### config.mk
export PLATFORM = asap7
export DESIGN_NAME = pluse_seq_ctrl
export DESIGN_NICKNAME = d
export VERILOG_FILES = /design/src/rtl/pluse_seq_ctrl.sv
export SDC_FILE = /design/constraint.sdc
export NUM_CORES = 1
export LEC_CHECK = 0
export ABC_AREA = 0
export BUFFER_PORTS_ARGS = -buffer_cell BUFx2_ASAP7_75t_R
export CAP_MARGIN = 0
export CORE_MARGIN = 1
export CORE_UTILIZATION = 30
export CORNER = BC
export DETAILED_ROUTE_END_ITERATION = 7
export PLACE_DENSITY = 0.53
export SYNTH_ARGS = -nofsm -noshare
export SYNTH_HDL_FRONTEND = slang
export SYNTH_SLANG_ARGS = --single-unit
export TNS_END_PERCENT = 20
### constraint.sdc
# times in ps, capacitances in fF
create_clock -name clk_sys -period 280 [get_ports clk_sys]
set_clock_uncertainty 5 [all_clocks]
set_input_delay 56 -clock clk_sys [delete_from_list [all_inputs] [get_ports clk_sys]]
set_output_delay 56 -clock clk_sys [all_outputs]
set_load 1 [all_outputs]
### src/rtl/pluse_seq_ctrl.sv
// Sequencer that loads six parameter words into a pulse generator, then
// starts it repeatedly, with inter-train gaps, timeout and abort handling.
module pluse_seq_ctrl #(
    parameter int TO_SHIFT = 8
) (
    input  logic        clk_sys,
    input  logic        seqrst,
    input  logic        cfg_we,
    input  logic [2:0]  cfg_addr,
    input  logic [15:0] cfg_data,
    input  logic        seq_go,
    input  logic        seq_abort,
    input  logic        pluseinter,
    output logic        pluseload,
    output logic        pluseloadchoice,
    output logic [15:0] plusedatain,
    output logic        plusestart,
    output logic        seq_busy,
    output logic        seq_done,
    output logic [15:0] rep_idx,
    output logic        err_timeout,
    output logic [2:0]  dbg_state
);

    localparam int CW = 16 + TO_SHIFT;

    typedef enum logic [2:0] {
        S_IDLE  = 3'd0,
        S_LOAD  = 3'd1,
        S_START = 3'd2,
        S_WAIT  = 3'd3,
        S_GAP   = 3'd4,
        S_DONE  = 3'd5
    } state_t;

    state_t         state, state_nx;
    logic [15:0]    cfg [8];
    logic [2:0]     step, step_nx;
    logic [CW-1:0]  wcnt, wcnt_nx;
    logic [CW-1:0]  to_limit;
    logic [15:0]    rep_nx;
    logic [15:0]    eff_cnt;
    logic           err_nx;
    logic           inter_d;
    logic           inter_rise;

    assign dbg_state  = state;
    assign inter_rise = pluseinter & ~inter_d;
    assign to_limit   = CW'(cfg[7]) << TO_SHIFT;
    assign eff_cnt    = (cfg[6] == 16'd0) ? 16'd1 : cfg[6];

    always_ff @(posedge clk_sys or negedge seqrst) begin
        if (!seqrst) begin
            for (int i = 0; i < 8; i++) cfg[i] <= '0;
        end else if (cfg_we && state == S_IDLE) begin
            cfg[cfg_addr] <= cfg_data;
        end
    end

    // Handshake: seq_go is a single-cycle request honoured only in IDLE without
    // seq_abort; seq_abort is a level that returns any active state to IDLE.
    always_comb begin
        state_nx = state;
        step_nx  = step;
        wcnt_nx  = wcnt;
        rep_nx   = rep_idx;
        err_nx   = err_timeout;
        case (state)
            S_IDLE: begin
                if (seq_go && !seq_abort) begin
                    state_nx = S_LOAD;
                    step_nx  = 3'd0;
                    rep_nx   = 16'd0;
                    err_nx   = 1'b0;
                end
            end
            S_LOAD: begin
                if (step == 3'd5) state_nx = S_START;
                else              step_nx  = step + 3'd1;
            end
            S_START: begin
                wcnt_nx  = '0;
                state_nx = S_WAIT;
            end
            S_WAIT: begin
                // A train end seen in the same cycle as the timeout takes priority.
                if (inter_rise) begin
                    rep_nx   = rep_idx + 16'd1;
                    step_nx  = 3'd0;
                    state_nx = (rep_nx >= eff_cnt) ? S_DONE : S_GAP;
                end else begin
                    wcnt_nx = wcnt + CW'(1);
                    if (cfg[7] != 16'd0 && wcnt_nx == to_limit) begin
                        err_nx   = 1'b1;
                        state_nx = S_IDLE;
                    end
                end
            end
            S_GAP: begin
                if (step == 3'd1) state_nx = S_START;
                else              step_nx  = step + 3'd1;
            end
            S_DONE: state_nx = S_IDLE;
            default: state_nx = S_IDLE;
        endcase
        if (seq_abort && state != S_IDLE) begin
            state_nx = S_IDLE;
            rep_nx   = rep_idx;
            err_nx   = err_timeout;
        end
    end

    // Outputs are registered from the next state so they line up with it.
    always_ff @(posedge clk_sys or negedge seqrst) begin
        if (!seqrst) begin
            state           <= S_IDLE;
            step            <= '0;
            wcnt            <= '0;
            rep_idx         <= '0;
            err_timeout     <= 1'b0;
            inter_d         <= 1'b0;
            pluseload       <= 1'b0;
            pluseloadchoice <= 1'b0;
            plusedatain     <= '0;
            plusestart      <= 1'b0;
            seq_busy        <= 1'b0;
            seq_done        <= 1'b0;
        end else begin
            state           <= state_nx;
            step            <= step_nx;
            wcnt            <= wcnt_nx;
            rep_idx         <= rep_nx;
            err_timeout     <= err_nx;
            inter_d         <= pluseinter;
            pluseload       <= (state_nx == S_LOAD);
            pluseloadchoice <= (state_nx == S_LOAD) && (step_nx == 3'd0);
            plusedatain     <= (state_nx == S_LOAD) ? cfg[step_nx] : 16'd0;
            plusestart      <= (state_nx == S_START);
            seq_busy        <= (state_nx != S_IDLE);
            seq_done        <= (state_nx == S_DONE);
        end
    end

endmodule

Yosys cells after proc, flatten, opt, wreduce, memory -nomap -nowiden
Cells that the tools add are included.

Bits in registers: 197. Word-level logic and storage cells: 94. Output and inout port bits: 41. Bits of input ports: 25.

Multiplexer cells: 30. $add $sub $neg: 3. Bitwise gates (word level): 5. Equality and inequality tests: 14. Order comparisons: 4. Reductions and logical operators: 18.

Operators with widths (number): $bwmux W128 (1); $mux W16 (7); $bmux W16 S3 (1); $demux W16 S3 (1); $pmux W24 S2 (1); $pmux W16 S2 (1); $mux W3 (10); $add A24 B1 Y24 const B (1); $eq A24 B24 Y1 (1); $mux W24 (1); $add A16 B1 Y16 const B (1); $ge A16 B16 Y1 (1); $logic_not A16 Y1 (1); $reduce_bool A16 Y1 (1); $pmux W3 S5 (1); $pmux W3 S4 (1); $eq A3 B1 Y1 const B (3); $eq A3 B2 Y1 const B (3); $eq A3 B3 Y1 const B (3); $ge A4 B4 Y1 const B (2); $not A3 Y4 (2); $logic_and A1 B1 Y1 (6); $logic_not A3 Y1 (2); $ne A2 B2 Y1 const B (3); 13 further kinds (19).

Longest topological paths before layout
Gate-level depths: netlist of run 1.

Depth after elaboration: 9. Gate-level depth with buffers: 14. Depth with buffers taken out: 11.

Least setup slack after synthesis of run 1
OpenSTA, ideal clock, no wires.

Path kind: register to register. Start: register wcnt[5]. End: register pluseloadchoice. Setup time: 14.9 ps. Arrival time: 304.2 ps. Stages on the path, launching flop included: 13. Path slack: -44.1 ps. Period minus slack after synthesis: 324.1 ps. Buffers on the path: 3. Data required time: 260.1 ps. Cell sequence: DFFASRHQNx1 -> OR3x1 -> BUFx2 -> OR4x2 -> BUFx6f -> OA31x2 -> OAI21x1 -> AO221x1 -> OA31x2 -> AO211x2 -> AO21x2 -> BUFx6f -> AND4x2.

Longest elaborated chain between the ends: 9.

RTL lines: start: declaration (RTL line 39) `logic [CW-1:0] wcnt, wcnt_nx;`; start signal: assignment (RTL line 131) `wcnt <= wcnt_nx;`; $add A24 B1 Y24 (RTL line 92) `wcnt_nx = wcnt + CW'(1);`; $eq A24 B24 Y1 (RTL line 93) `if (cfg[7] != 16'd0 && wcnt_nx == to_limit) begin`; $logic_and A1 B1 Y1 (RTL line 93); $mux W3 (RTL line 93); $mux W3 (RTL line 87) `if (inter_rise) begin`; $pmux W3 S5 (RTL line 68) `case (state)`; $mux W3 (RTL line 106) `if (seq_abort && state != S_IDLE) begin`; $eq A3 B1 Y1 (RTL line 136) `pluseloadchoice <= (state_nx == S_LOAD) && (step_nx == 3'd0);`; $logic_and A1 B1 Y1 (RTL line 136); end signal: assignment (RTL line 136); end: declaration (RTL line 15) `output logic pluseloadchoice,`.

Every way passes these cells. A chain may end at the register's enable or synchronous reset.

Final worst setup path of run 1
Start: register wcnt[4]. End: register plusedatain[15].

Longest elaborated chain between the ends: 9.

RTL lines: $add A24 B1 Y24 (RTL line 92); $eq A24 B24 Y1 (RTL line 93); $logic_and A1 B1 Y1 (RTL line 93); $mux W3 (RTL line 93); $mux W3 (RTL line 87); $pmux W3 S5 (RTL line 68); $mux W3 (RTL line 106); $eq A3 B1 Y1 (RTL line 137) `plusedatain <= (state_nx == S_LOAD) ? cfg[step_nx] : 16'd0;`; $mux W16 (RTL line 137); end signal: assignment (RTL line 137); end: declaration (RTL line 16) `output logic [15:0] plusedatain,`.

Every way passes these cells.

==> results of run 1 <==
[path summary, 6_finish.rpt]
check,start,end,slack [ps]
setup / recovery,wcnt[4],plusedatain[15],-39
hold / removal,cfg_data[0],cfg[96],10
setup reg to reg,wcnt[4],plusedatain[15],-39
hold reg to reg,err_timeout,err_timeout,35
max in group asynchronous,seqrst,cfg[39],150
min in group asynchronous,seqrst,inter_d,14
[kinds of logic (layout without fill, tap and decap cells)]
family                   Yosys count  in the layout  synth area share, %
adder cells (fa/ha/maj)            1              1               0.0790
AO/OA/AOI/OAI                    390            390                 24.2
other                              1            197               0.0263
AND/OR/NAND/NOR                  407            407                 22.3
buffers and inverters            143            348                 5.36
flip-flops                       197            197                 44.9
XOR/XNOR                          33             33                 3.18
[stage by stage]
stage	power [W]	hold WS [ps]
after floorplan	0.00519	33.1
after global placement	0.00599	34.7
after detailed placement	0.00601	35.3
after CTS	0.00713	4.15
after global routing	0.00736	6.49
final	0.00710	10.1
[routing by layer]
metal / track usage (%) / wire length, µm
M2: 18.8 / 1770
M3: 16.5 / 2140
M4: 2.22 / 256
M5: 1.71 / 77
M6: 0 / 0
M7: 0 / 0
[repair_timing]
action,in CTS,in global routing
pin swaps,1,1
setup endpoints to repair,21,22
hold buffers,3,1
setup buffers,4,2
hold endpoints to repair,2,1
gates resized for setup,2,1
[worst reg2reg max path, stage delays in order (launching register included)]
cell and delay, ps:
DFFASRHQNx1 43, OR5x1 41, OR4x2 35, BUFx6f 15, OR3x1 27, XNOR2x2 22
NAND2x1 11, OA31x2 26, AO211x2 18, AO21x2 16, BUFx6f 18, AND3x1 25
[placed cells by master, fill, tap and decap left out, types with 4 or more instances in the layout]
cell type    instances
NOR3x1               8
BUFx3              151
AO221x1              4
OR4x1               14
INVx1               68
NOR2x1             114
NAND2x1             54
OR2x2               20
AO21x1             219
AO22x1               5
DFFASRHQNx1        197
AND2x2              80
OR5x1                5
OAI22x1             37
AND3x1              54
BUFx6f              29
TIEHIx1            197
OR3x1               38
OAI21x1             20
OA211x2              8
AO32x1               9
XOR2x2               7
AND4x1               9
XNOR2x2             26
BUFx2               69
OA21x2              72
INVx5                4
BUFx16f             16
AND5x1               6
AOI21x1              5
[power breakdown]
group | internal (W) | switching [W] | leakage [nW] | total, W
sequential | 0.00168 | 0.000356 | 22.5 | 0.00203
combinational | 0.00216 | 0.00180 | 83.7 | 0.00396
clock | 0.000635 | 0.000476 | 6.78 | 0.00111
total | 0.00447 | 0.00263 | 113 | 0.00710
[state kept, by name, summed over array words and instances, names as in the netlist, 3 cells and up]
name,flops
cfg,128
dbg_state,3
plusedatain,16
rep_idx,16
step,3
wcnt,24
[final cells by class]
| type | instances | area [µm²] | share of cell area (%) |
|---|---|---|---|
| Multi-Input combinational cell | 831 | 82.6 | 40.5 |
| Sequential cell | 197 | 74.7 | 36.6 |
| Timing Repair Buffer | 249 | 22.5 | 11.0 |
| Tie cell | 197 | 8.62 | 4.22 |
| Clock buffer | 21 | 5.96 | 2.92 |
| Tap cell | 172 | 5.02 | 2.46 |
| Inverter | 68 | 2.97 | 1.46 |
| Clock inverter | 10 | 1.68 | 0.822 |
==> qor.csv, run 1 <==
stage,metric,value,unit
floorplanning,dieWidth,25.5,µm
worst_setup_path,cp.required,322,ps
worst_setup_path,cp-start-kind,register,
final_layout,fin_cells,1745,
logic_synthesis,synth_cells,1172,
sta,maxSlewViolCount,0,
worst_setup_path,crit_path_end_kind,register,
worst_setup_path,reg2regPathDepth,11,
sta,min_period,319,ps
placement,hpwl,3.12,mm
detailed_routing,wire_per_inst,2.43,µm
worst_setup_path,critPathBufInv,2,
logic_synthesis,yosysMostFrequentCell,AO21x1,
clock_tree,root_buffer,BUFx8,
detailed_routing,wirelength,4.24,mm
clock_tree,cts_sinks,197,
sta,finalSetupViolCount,21,
worst_setup_path,critPathTopFamily,simple AND/OR/NAND/NOR gates,
placement,place_ws,-34.5,ps
detailed_routing,post-route-drc-count,0,
detailed_routing,vias,12500,
placement,finalWeightedCongestion,0.552,
min_path,min_path_cells,2,
final_layout,antenna_cells,0,
worst_setup_path,cp_num_cells,11,
worst_setup_path,crit_path_cell_trace,OR5x1 -> OR4x2 -> BUFx6f -> OR3x1 -> XNOR2x2 -> NAND2x1 -> OA31x2 -> AO211x2 -> AO21x2 -> BUFx6f -> AND3x1,
logic_synthesis,async_flop_share,100,%
logic_synthesis,seq_area_frac_synth,44.9,%
floorplanning,die_area,652,µm²
power_and_ir_drop,p_per_area,34800,nW/µm²
floorplanning,start_util,30.5,%
logic_synthesis,yosys-top-cells-count,"AO21x1, DFFASRHQNx1, NOR2x1",
final_layout,area_growth,22.7,%
min_path,min_path_type,primary input to register,
detailed_routing,postRouteAntennaNets,0,
logic_synthesis,yosysTopAreaCellShare,44.9,%
final_layout,stdcell_area,204,µm²
global_routing,gr-total-overflow,0,
status,outcome,"finished, violations left",
sta,slew-limit-headroom,52.1,%
placement,dp.cells,1704,
logic_synthesis,avgSynthCellArea,0.142,µm²
final_layout,final_nets,1586,
floorplanning,die_h,25.5,µm
logic_synthesis,synth_area,166,µm²
placement,port-buffer-count,65,
status,violations,negative setup slack,
logic_synthesis,yosys.area.top_type,DFFASRHQNx1,
job,max_cap_viol_count,0,
final_layout,fin_util,37.4,%
clock_tree,path_clk_slew,12,ps
clock_tree,clkLatencyLatePin,65,ps
logic_synthesis,yosysUniqueCellTypes,41,
global_routing,grt_pass1_wl,6.43,mm
clock_tree,numCtsBuffers,17,
power_and_ir_drop,p_leak,113,nW
worst_setup_path,path_max_fanout,10,
logic_synthesis,synthFlopType,DFFASRHQNx1,
logic_synthesis,ys_ff_latch,197,
sta,setup_tns,-726,ps
worst_setup_path,arrival,361,ps
sta,hold_viol_final,0,
clock_tree,h-tree-depth,4,
placement,dpl_cell_area,195,µm²
clock_tree,tritoncts,built,
floorplanning,core.rowCount,86,
global_routing,grt_use_total,8.04,%
worst_setup_path,critical-path-max-stage-delay,43,ps
logic_synthesis,yosysWarnings,1,
worst_setup_path,critPathMostFrequentCell,BUFx6f,
sta,worstMarginPinSlew,153,ps
power_and_ir_drop,peakVddDrop,0.00788,V
floorplanning,core_area,545,µm²
sta,timing.fmax,3.14,GHz
detailed_routing,dr.pass1.iters,4,
floorplanning,boundaryPins,66,
sta,rsz0062_at_grt,yes,
sta,period_share,114,%
detailed_routing,via_per_inst,7.16,
final_layout,fillers,2645,
clock_tree,ctsLongestPathBuffers,2,
global_routing,grt_max_degree,43,
global_routing,grt_pass1_vias,11500,
final_layout,drive_above_1_share,32.2,%
detailed_routing,drtIter0Drc,281,
worst_setup_path,path_class,register to register,
worst_setup_path,crit_slowest_cell,DFFASRHQNx1,
sta,setup_ws,-38.6,ps
logic_synthesis,synth_area_leaders,"DFFASRHQNx1, AO21x1, NOR2x1, OA21x2, AND2x2",
Power figures use the tool's default switching activity.
==> inputs of run 2 (changes only) <==
--- a/config.mk
+++ b/config.mk
@@ -12,7 +12,7 @@
 export CORE_UTILIZATION = 30
 export CORNER = BC
 export DETAILED_ROUTE_END_ITERATION = 7
-export PLACE_DENSITY = 0.53
+export PLACE_DENSITY = 0.51
 export SYNTH_ARGS = -nofsm -noshare
 export SYNTH_HDL_FRONTEND = slang
 export SYNTH_SLANG_ARGS = --single-unit
==> constraint.sdc (replaced) <==
# times in ps, capacitances in fF
create_clock -name clk_sys -period 312 [get_ports clk_sys]
set_clock_uncertainty 5 [all_clocks]
set_input_delay 62.4 -clock clk_sys [delete_from_list [all_inputs] [get_ports clk_sys]]
set_output_delay 62.4 -clock clk_sys [all_outputs]
set_load 1 [all_outputs]
==> qor.csv, run 2 (synthesis gave the netlist of run 1 again) <==
stage,metric,value,unit,change
worst_setup_path,crit_path_end_kind,register,,unchanged
clock_tree,tritoncts,built,,unchanged
final_layout,fin_cells,1688,,was 1745
power_and_ir_drop,power,0.00628,W,was 0.00710 W
clock_tree,root_buffer,BUFx8,,unchanged
clock_tree,clkLatencyLatePin,67,ps,was 65 ps
detailed_routing,dr.pass1.iters,4,,unchanged
final_layout,final_common_cell,AO21x1,,unchanged
global_routing,gr-total-overflow,0,,unchanged
detailed_routing,wl_m4,260,µm,was 256 µm
sta,min_period,322,ps,was 319 ps
sta,finalSetupViolCount,20,,was 21
floorplanning,core_area,545,µm²,unchanged
floorplanning,dieWidth,25.5,µm,unchanged
sta,timing.fmax,3.11,GHz,was 3.14 GHz
floorplanning,core.rowCount,86,,unchanged
sta,holdWs,10.5,ps,was 10.1 ps
global_routing,grt_use_total,7.84,%,was 8.04%
final_layout,fillers,2657,,was 2645
final_layout,top_register,cfg,,unchanged
worst_setup_path,arrival,362,ps,was 361 ps
detailed_routing,wirelength,4.14,mm,was 4.24 mm
final_layout,final_cell_mix,"AO21x1, DFFASRHQNx1, TIEHIx1, NOR2x1, BUFx3",,"was AO21x1, DFFASRHQNx1, TIEHIx1, BUFx3, NOR2x1"
min_path,min_path_type,primary input to async pin,,was primary input to register
detailed_routing,postRouteAntennaNets,0,,unchanged
placement,hpwl,2.97,mm,was 3.12 mm
global_routing,grt_pass1_wl,6.26,mm,was 6.43 mm
sta,hold_viol_final,0,,unchanged
power_and_ir_drop,p_leak,107,nW,was 113 nW
detailed_routing,wl_m3,2.05,mm,was 2.14 mm
clock_tree,numCtsBuffers,17,,unchanged
worst_setup_path,crit_slowest_cell,OR5x1,,was DFFASRHQNx1
final_layout,area_growth,19.8,%,was 22.7%
detailed_routing,post-route-drc-count,0,,unchanged
detailed_routing,wire_per_inst,2.45,µm,was 2.43 µm
worst_setup_path,critical-path-max-stage-delay,45,ps,was 43 ps
placement,dp.cells,1648,,was 1704
final_layout,reg_top3,"cfg: 128 flops, wcnt: 24 flops",,unchanged
sta,slew-limit-headroom,65.4,%,was 52.1%
status,outcome,"finished, violations left",,unchanged
detailed_routing,drtIter0Drc,276,,was 281
detailed_routing,vias,12300,,was 12500
power_and_ir_drop,peakVddDrop,0.00748,V,was 0.00788 V
final_layout,drive_above_1_share,29.6,%,was 32.2%
placement,finalWeightedCongestion,0.566,,was 0.552
worst_setup_path,crit_path_cell_trace,OR5x1 -> OR4x2 -> OR3x1 -> XNOR2x2 -> NAND2x1 -> OA31x2 -> AO211x2 -> AO21x2 -> BUFx6f -> AND3x1,,was OR5x1 -> OR4x2 -> BUFx6f -> OR3x1 -> XNOR2x2 -> NAND2x1 -> OA31x2 -> AO211x2 -> AO21x2 -> BUFx6f -> AND3x1
job,max_cap_viol_count,0,,unchanged
detailed_routing,wl_m2,1.76,mm,was 1.77 mm
sta,setup_tns,-133,ps,was -726 ps
global_routing,grt_max_degree,52,,was 43
sta,maxSlewViolCount,0,,unchanged
detailed_routing,via_per_inst,7.27,,was 7.16
worst_setup_path,path_max_fanout,8,,was 10
worst_setup_path,path_class,register to register,,unchanged
clock_tree,ctsLongestPathBuffers,2,,unchanged
sta,worstMarginPinSlew,111,ps,was 153 ps
worst_setup_path,cp-start-kind,register,,unchanged
clock_tree,cts_sinks,197,,unchanged
final_layout,fin_util,36.5,%,was 37.4%
clock_tree,path_clk_slew,11,ps,was 12 ps
floorplanning,die_area,652,µm²,unchanged
worst_setup_path,cp.required,352,ps,was 322 ps
floorplanning,start_util,30.5,%,unchanged
clock_tree,h-tree-depth,4,,unchanged
global_routing,grt_pass1_vias,11000,,was 11500
floorplanning,boundaryPins,66,,unchanged
final_layout,largest_reg_flops,128,,unchanged
floorplanning,die_h,25.5,µm,unchanged
final_layout,antenna_cells,0,,unchanged
sta,rsz0062_at_grt,yes,,unchanged
final_layout,final_nets,1529,,was 1586
status,violations,negative setup slack,,unchanged
sta,setup_ws,-10.0,ps,was -38.6 ps
sta,period_share,103,%,was 114%
power_and_ir_drop,p_per_area,31500,nW/µm²,was 34800 nW/µm²
placement,port-buffer-count,65,,unchanged
## run 2: power by group
part | total (W) | internal (W) | switching, W | leakage, nW
Clock | 0.00103 | 0.000601 | 0.000424 | 7.06
Combinational | 0.00338 | 0.00185 | 0.00153 | 77.0
Sequential | 0.00187 | 0.00150 | 0.000367 | 22.5
Total | 0.00628 | 0.00395 | 0.00232 | 107
## run 2: worst paths after layout
path,startpoint,endpoint,slack [ps],depth (start not counted)
worst max register to register,wcnt[0],plusedatain[2],-10,10
worst max-delay path,wcnt[0],plusedatain[2],-10,10
min in group clk_sys,cfg_data[5],cfg[5],17,2
max in group asynchronous,seqrst,cfg[80],194,2
worst min register to register,err_timeout,err_timeout,35,1
worst min-delay path,seqrst,inter_d,11,1
## run 2: critical path: cells and delay by family, from the launching register on
kind	cells	cell delay, ps
flip-flops	1	43
buffers and inverters	1	17
XOR/XNOR	1	20
AO/OA/AOI/OAI	3	61
AND/OR/NAND/NOR	5	148
## run 2: metal layers
metal	up-vias	share of wire (%)	global-route usage, %
M4	66	6.3	2.10
M5	0	1.6	1.61
M3	523	50	15.8
M7	-	0	0
M1	4520	-	-
M2	7171	42	18.7
M6	0	0	0
## run 2: what timing repair did
action | 4_1_cts | 5_1_grt
endpoints found under the hold margin | 1 | 0
resized for setup | 2 | 0
pin swaps | 2 | 9
endpoints found under the setup margin | 20 | 20
setup buffers | 4 | 2
gates cloned | 1 | 0
hold buffers | 2 | 0
## run 2: cell type report
cell class	instances	area (µm²)	area share, %
flip-flops and latches	197	74.7	37.5
inverters	68	2.99	1.50
well taps	172	5.02	2.52
multi-input cells	832	82.7	41.5
tie cells	197	8.62	4.33
clock inverters	9	1.81	0.908
repair buffers	191	17.0	8.53
clock buffers	22	6.30	3.16
## run 2: per-stage QoR
stage	setup WS, ps	instance area, µm²
6_report	-10.0	199
5_1_grt	-14.4	199
4_1_cts	-10.9	199
3_5_place_dp	-3.93	190
3_3_place_gp	-2.95	190
2_1_floorplan	-5.24	175
==> inputs of run 3 (changes only) <==
--- a/config.mk
+++ b/config.mk
@@ -6,13 +6,14 @@
 export NUM_CORES = 1
 export LEC_CHECK = 0
 export ABC_AREA = 0
-export BUFFER_PORTS_ARGS = -buffer_cell BUFx2_ASAP7_75t_R
 export CAP_MARGIN = 0
 export CORE_MARGIN = 1
 export CORE_UTILIZATION = 30
 export CORNER = BC
 export DETAILED_ROUTE_END_ITERATION = 7
-export PLACE_DENSITY = 0.51
+export DONT_BUFFER_PORTS = 1
+export PLACE_DENSITY = 0.5
+export SLEW_MARGIN = 20
 export SYNTH_ARGS = -nofsm -noshare
 export SYNTH_HDL_FRONTEND = slang
 export SYNTH_SLANG_ARGS = --single-unit
==> qor.csv, run 3 (synthesis gave the netlist of run 1 again) <==
stage,metric,value,unit,change
sta,hold_viol_final,0,,unchanged
worst_setup_path,crit_slowest_cell,DFFASRHQNx1,,was OR5x1
placement,finalWeightedCongestion,0.560,,was 0.566
floorplanning,start_util,30.5,%,unchanged
sta,worstMarginPinSlew,168,ps,was 111 ps
placement,dpl_cell_area,185,µm²,was 190 µm²
global_routing,gr-total-overflow,0,,unchanged
sta,finalSetupViolCount,18,,was 20
clock_tree,numCtsBuffers,17,,unchanged
sta,timing.fmax,3.06,GHz,was 3.11 GHz
power_and_ir_drop,power,0.00622,W,was 0.00628 W
global_routing,m3_usage,15.4,%,was 15.8%
floorplanning,core.rowCount,86,,unchanged
global_routing,use_m4,2.20,%,was 2.10%
global_routing,grt_max_degree,164,,was 52
floorplanning,core_area,545,µm²,unchanged
floorplanning,die_h,25.5,µm,unchanged
final_layout,reg_top3,"cfg: 128 flops, wcnt: 24 flops",,unchanged
final_layout,final_cell_mix,"AO21x1, DFFASRHQNx1, TIEHIx1, NOR2x1, BUFx3",,unchanged
final_layout,fillers,2614,,was 2657
sta,maxSlewViolCount,0,,unchanged
detailed_routing,via_per_inst,7.37,,was 7.27
worst_setup_path,arrival,377,ps,was 362 ps
job,max_cap_viol_count,0,,unchanged
floorplanning,boundaryPins,66,,unchanged
worst_setup_path,cp-start-kind,register,,unchanged
placement,hpwl,2.91,mm,was 2.97 mm
floorplanning,die_area,652,µm²,unchanged
final_layout,antenna_cells,0,,unchanged
worst_setup_path,critPathTopFamily,simple AND/OR/NAND/NOR gates,,unchanged
worst_setup_path,critPathBufInv,2,,was 1
clock_tree,clkLatencyLatePin,65,ps,was 67 ps
clock_tree,tritoncts,built,,unchanged
final_layout,fin_cells,1636,,was 1688
clock_tree,h-tree-depth,4,,unchanged
final_layout,largest_reg_flops,128,,unchanged
status,violations,negative setup slack,,unchanged
global_routing,grt.busiest_layer,M2,,unchanged
worst_setup_path,critPathMostFrequentCell,OR4x1,,
global_routing,grt_util_m2,18.3,%,was 18.7%
worst_setup_path,critical-path-max-stage-delay,48,ps,was 45 ps
floorplanning,dieWidth,25.5,µm,unchanged
final_layout,area_growth,17.6,%,was 19.8%
detailed_routing,post-route-drc-count,0,,unchanged
sta,slew-limit-headroom,47.6,%,was 65.4%
clock_tree,ctsLongestPathBuffers,2,,unchanged
clock_tree,path_clk_slew,12,ps,was 11 ps
clock_tree,cts_sinks,197,,unchanged
worst_setup_path,path_max_fanout,11,,was 8
final_layout,top_register,cfg,,unchanged
detailed_routing,vias,12100,,was 12300
clock_tree,root_buffer,BUFx8,,unchanged
detailed_routing,drtIter0Drc,292,,was 276
sta,min_period,327,ps,was 322 ps
global_routing,grt_pass1_vias,10500,,was 11000
power_and_ir_drop,p_per_area,31800,nW/µm²,was 31500 nW/µm²
detailed_routing,wirelength,4.13,mm,was 4.14 mm
final_layout,final_nets,1477,,was 1529
power_and_ir_drop,p_leak,105,nW,was 107 nW
final_layout,fin_util,35.8,%,was 36.5%
final_layout,stdcell_area,196,µm²,was 199 µm²
detailed_routing,postRouteAntennaNets,0,,unchanged
worst_setup_path,crit_path_end_kind,register,,unchanged
worst_setup_path,path_class,register to register,,unchanged
worst_setup_path,cp.required,362,ps,was 352 ps
worst_setup_path,crit_path_cell_trace,OR5x1 -> BUFx3 -> OR4x1 -> OR3x1 -> AO22x1 -> OR4x1 -> OA31x2 -> AO211x2 -> AO21x2 -> BUFx6f -> AND3x1,,was OR5x1 -> OR4x2 -> OR3x1 -> XNOR2x2 -> NAND2x1 -> OA31x2 -> AO211x2 -> AO21x2 -> BUFx6f -> AND3x1
sta,holdWs,2.51,ps,was 10.5 ps
placement,port-buffer-count,0,,was 65
sta,setup_ws,-15.0,ps,was -10.0 ps
sta,period_share,105,%,was 103%
global_routing,grt_use_total,7.71,%,was 7.84%
detailed_routing,wire_per_inst,2.52,µm,was 2.45 µm
final_layout,final_common_cell,AO21x1,,unchanged
min_path,min_path_type,primary input to async pin,,unchanged
power_and_ir_drop,peakVddDrop,0.0112,V,was 0.00748 V
placement,dp.cells,1576,,was 1648
sta,rsz0062_at_grt,yes,,unchanged
detailed_routing,dr.pass1.iters,4,,unchanged
status,outcome,"finished, violations left",,unchanged
global_routing,grt_pass1_wl,6.14,mm,was 6.26 mm
final_layout,drive_above_1_share,27.0,%,was 29.6%
## run 3: final timing paths
path	endpoint	depth (start not counted)	slack, ps	start
setup / recovery	plusedatain[12]	11	-15	wcnt[2]
hold / removal	cfg[10]	1	3	seqrst
hold reg to reg	err_timeout	1	36	err_timeout
max in group asynchronous	cfg[115]	1	243	seqrst
setup reg to reg	plusedatain[12]	11	-15	wcnt[2]
min in group clk_sys	inter_d	2	6	pluseinter
## run 3: cell type report
type,count,area [µm²],share of cell area [%]
multi-input cells,832,82.7,42.3
flip-flops and latches,197,74.7,38.2
clock buffers,23,6.53,3.34
well taps,172,5.02,2.57
tie cells,197,8.62,4.41
repair buffers,139,13.5,6.89
inverters,68,2.97,1.52
clock inverters,8,1.55,0.791
## run 3: worst register-to-register path: cells and delay by family, from the launching register on
kind | cells | stage delay (ps)
AO/OA/AOI/OAI | 4 | 86
flip-flops | 1 | 48
AND/OR/NAND/NOR | 5 | 141
buffers and inverters | 2 | 41
## run 3: timing repair
| item | 4_1_cts | 5_1_grt |
|---|---|---|
| endpoints found under the setup margin | 20 | 21 |
| setup buffers | 5 | 2 |
| resized for setup | 0 | 1 |
| endpoints found under the hold margin | 163 | 27 |
| hold buffers | 19 | 1 |
| cloned | 1 | 0 |
| pin swaps | 4 | 3 |
## run 3: stage by stage
| stage | setup WS (ps) | TNS (ps) |
|---|---|---|
| after floorplan | -5.24 | -26.5 |
| after global placement | -11.0 | -165 |
| after detailed placement | -15.4 | -233 |
| after CTS | -12.6 | -179 |
| after global routing | -24.0 | -383 |
| final | -15.0 | -223 |
## run 3: per-layer routing
layer / vias to the layer above / wire length [µm]
M2: 7073 / 1740
M3: 494 / 2060
M7: - / 0
M4: 69 / 248
M6: 0 / 0
M1: 4416 / -
M5: 0 / 82
## run 3: power by group
group / internal [W] / total (W) / switching (W)
Clock: 0.000620 / 0.00104 / 0.000425
Combinational: 0.00179 / 0.00331 / 0.00152
Sequential: 0.00151 / 0.00187 / 0.000368
Total: 0.00391 / 0.00622 / 0.00231
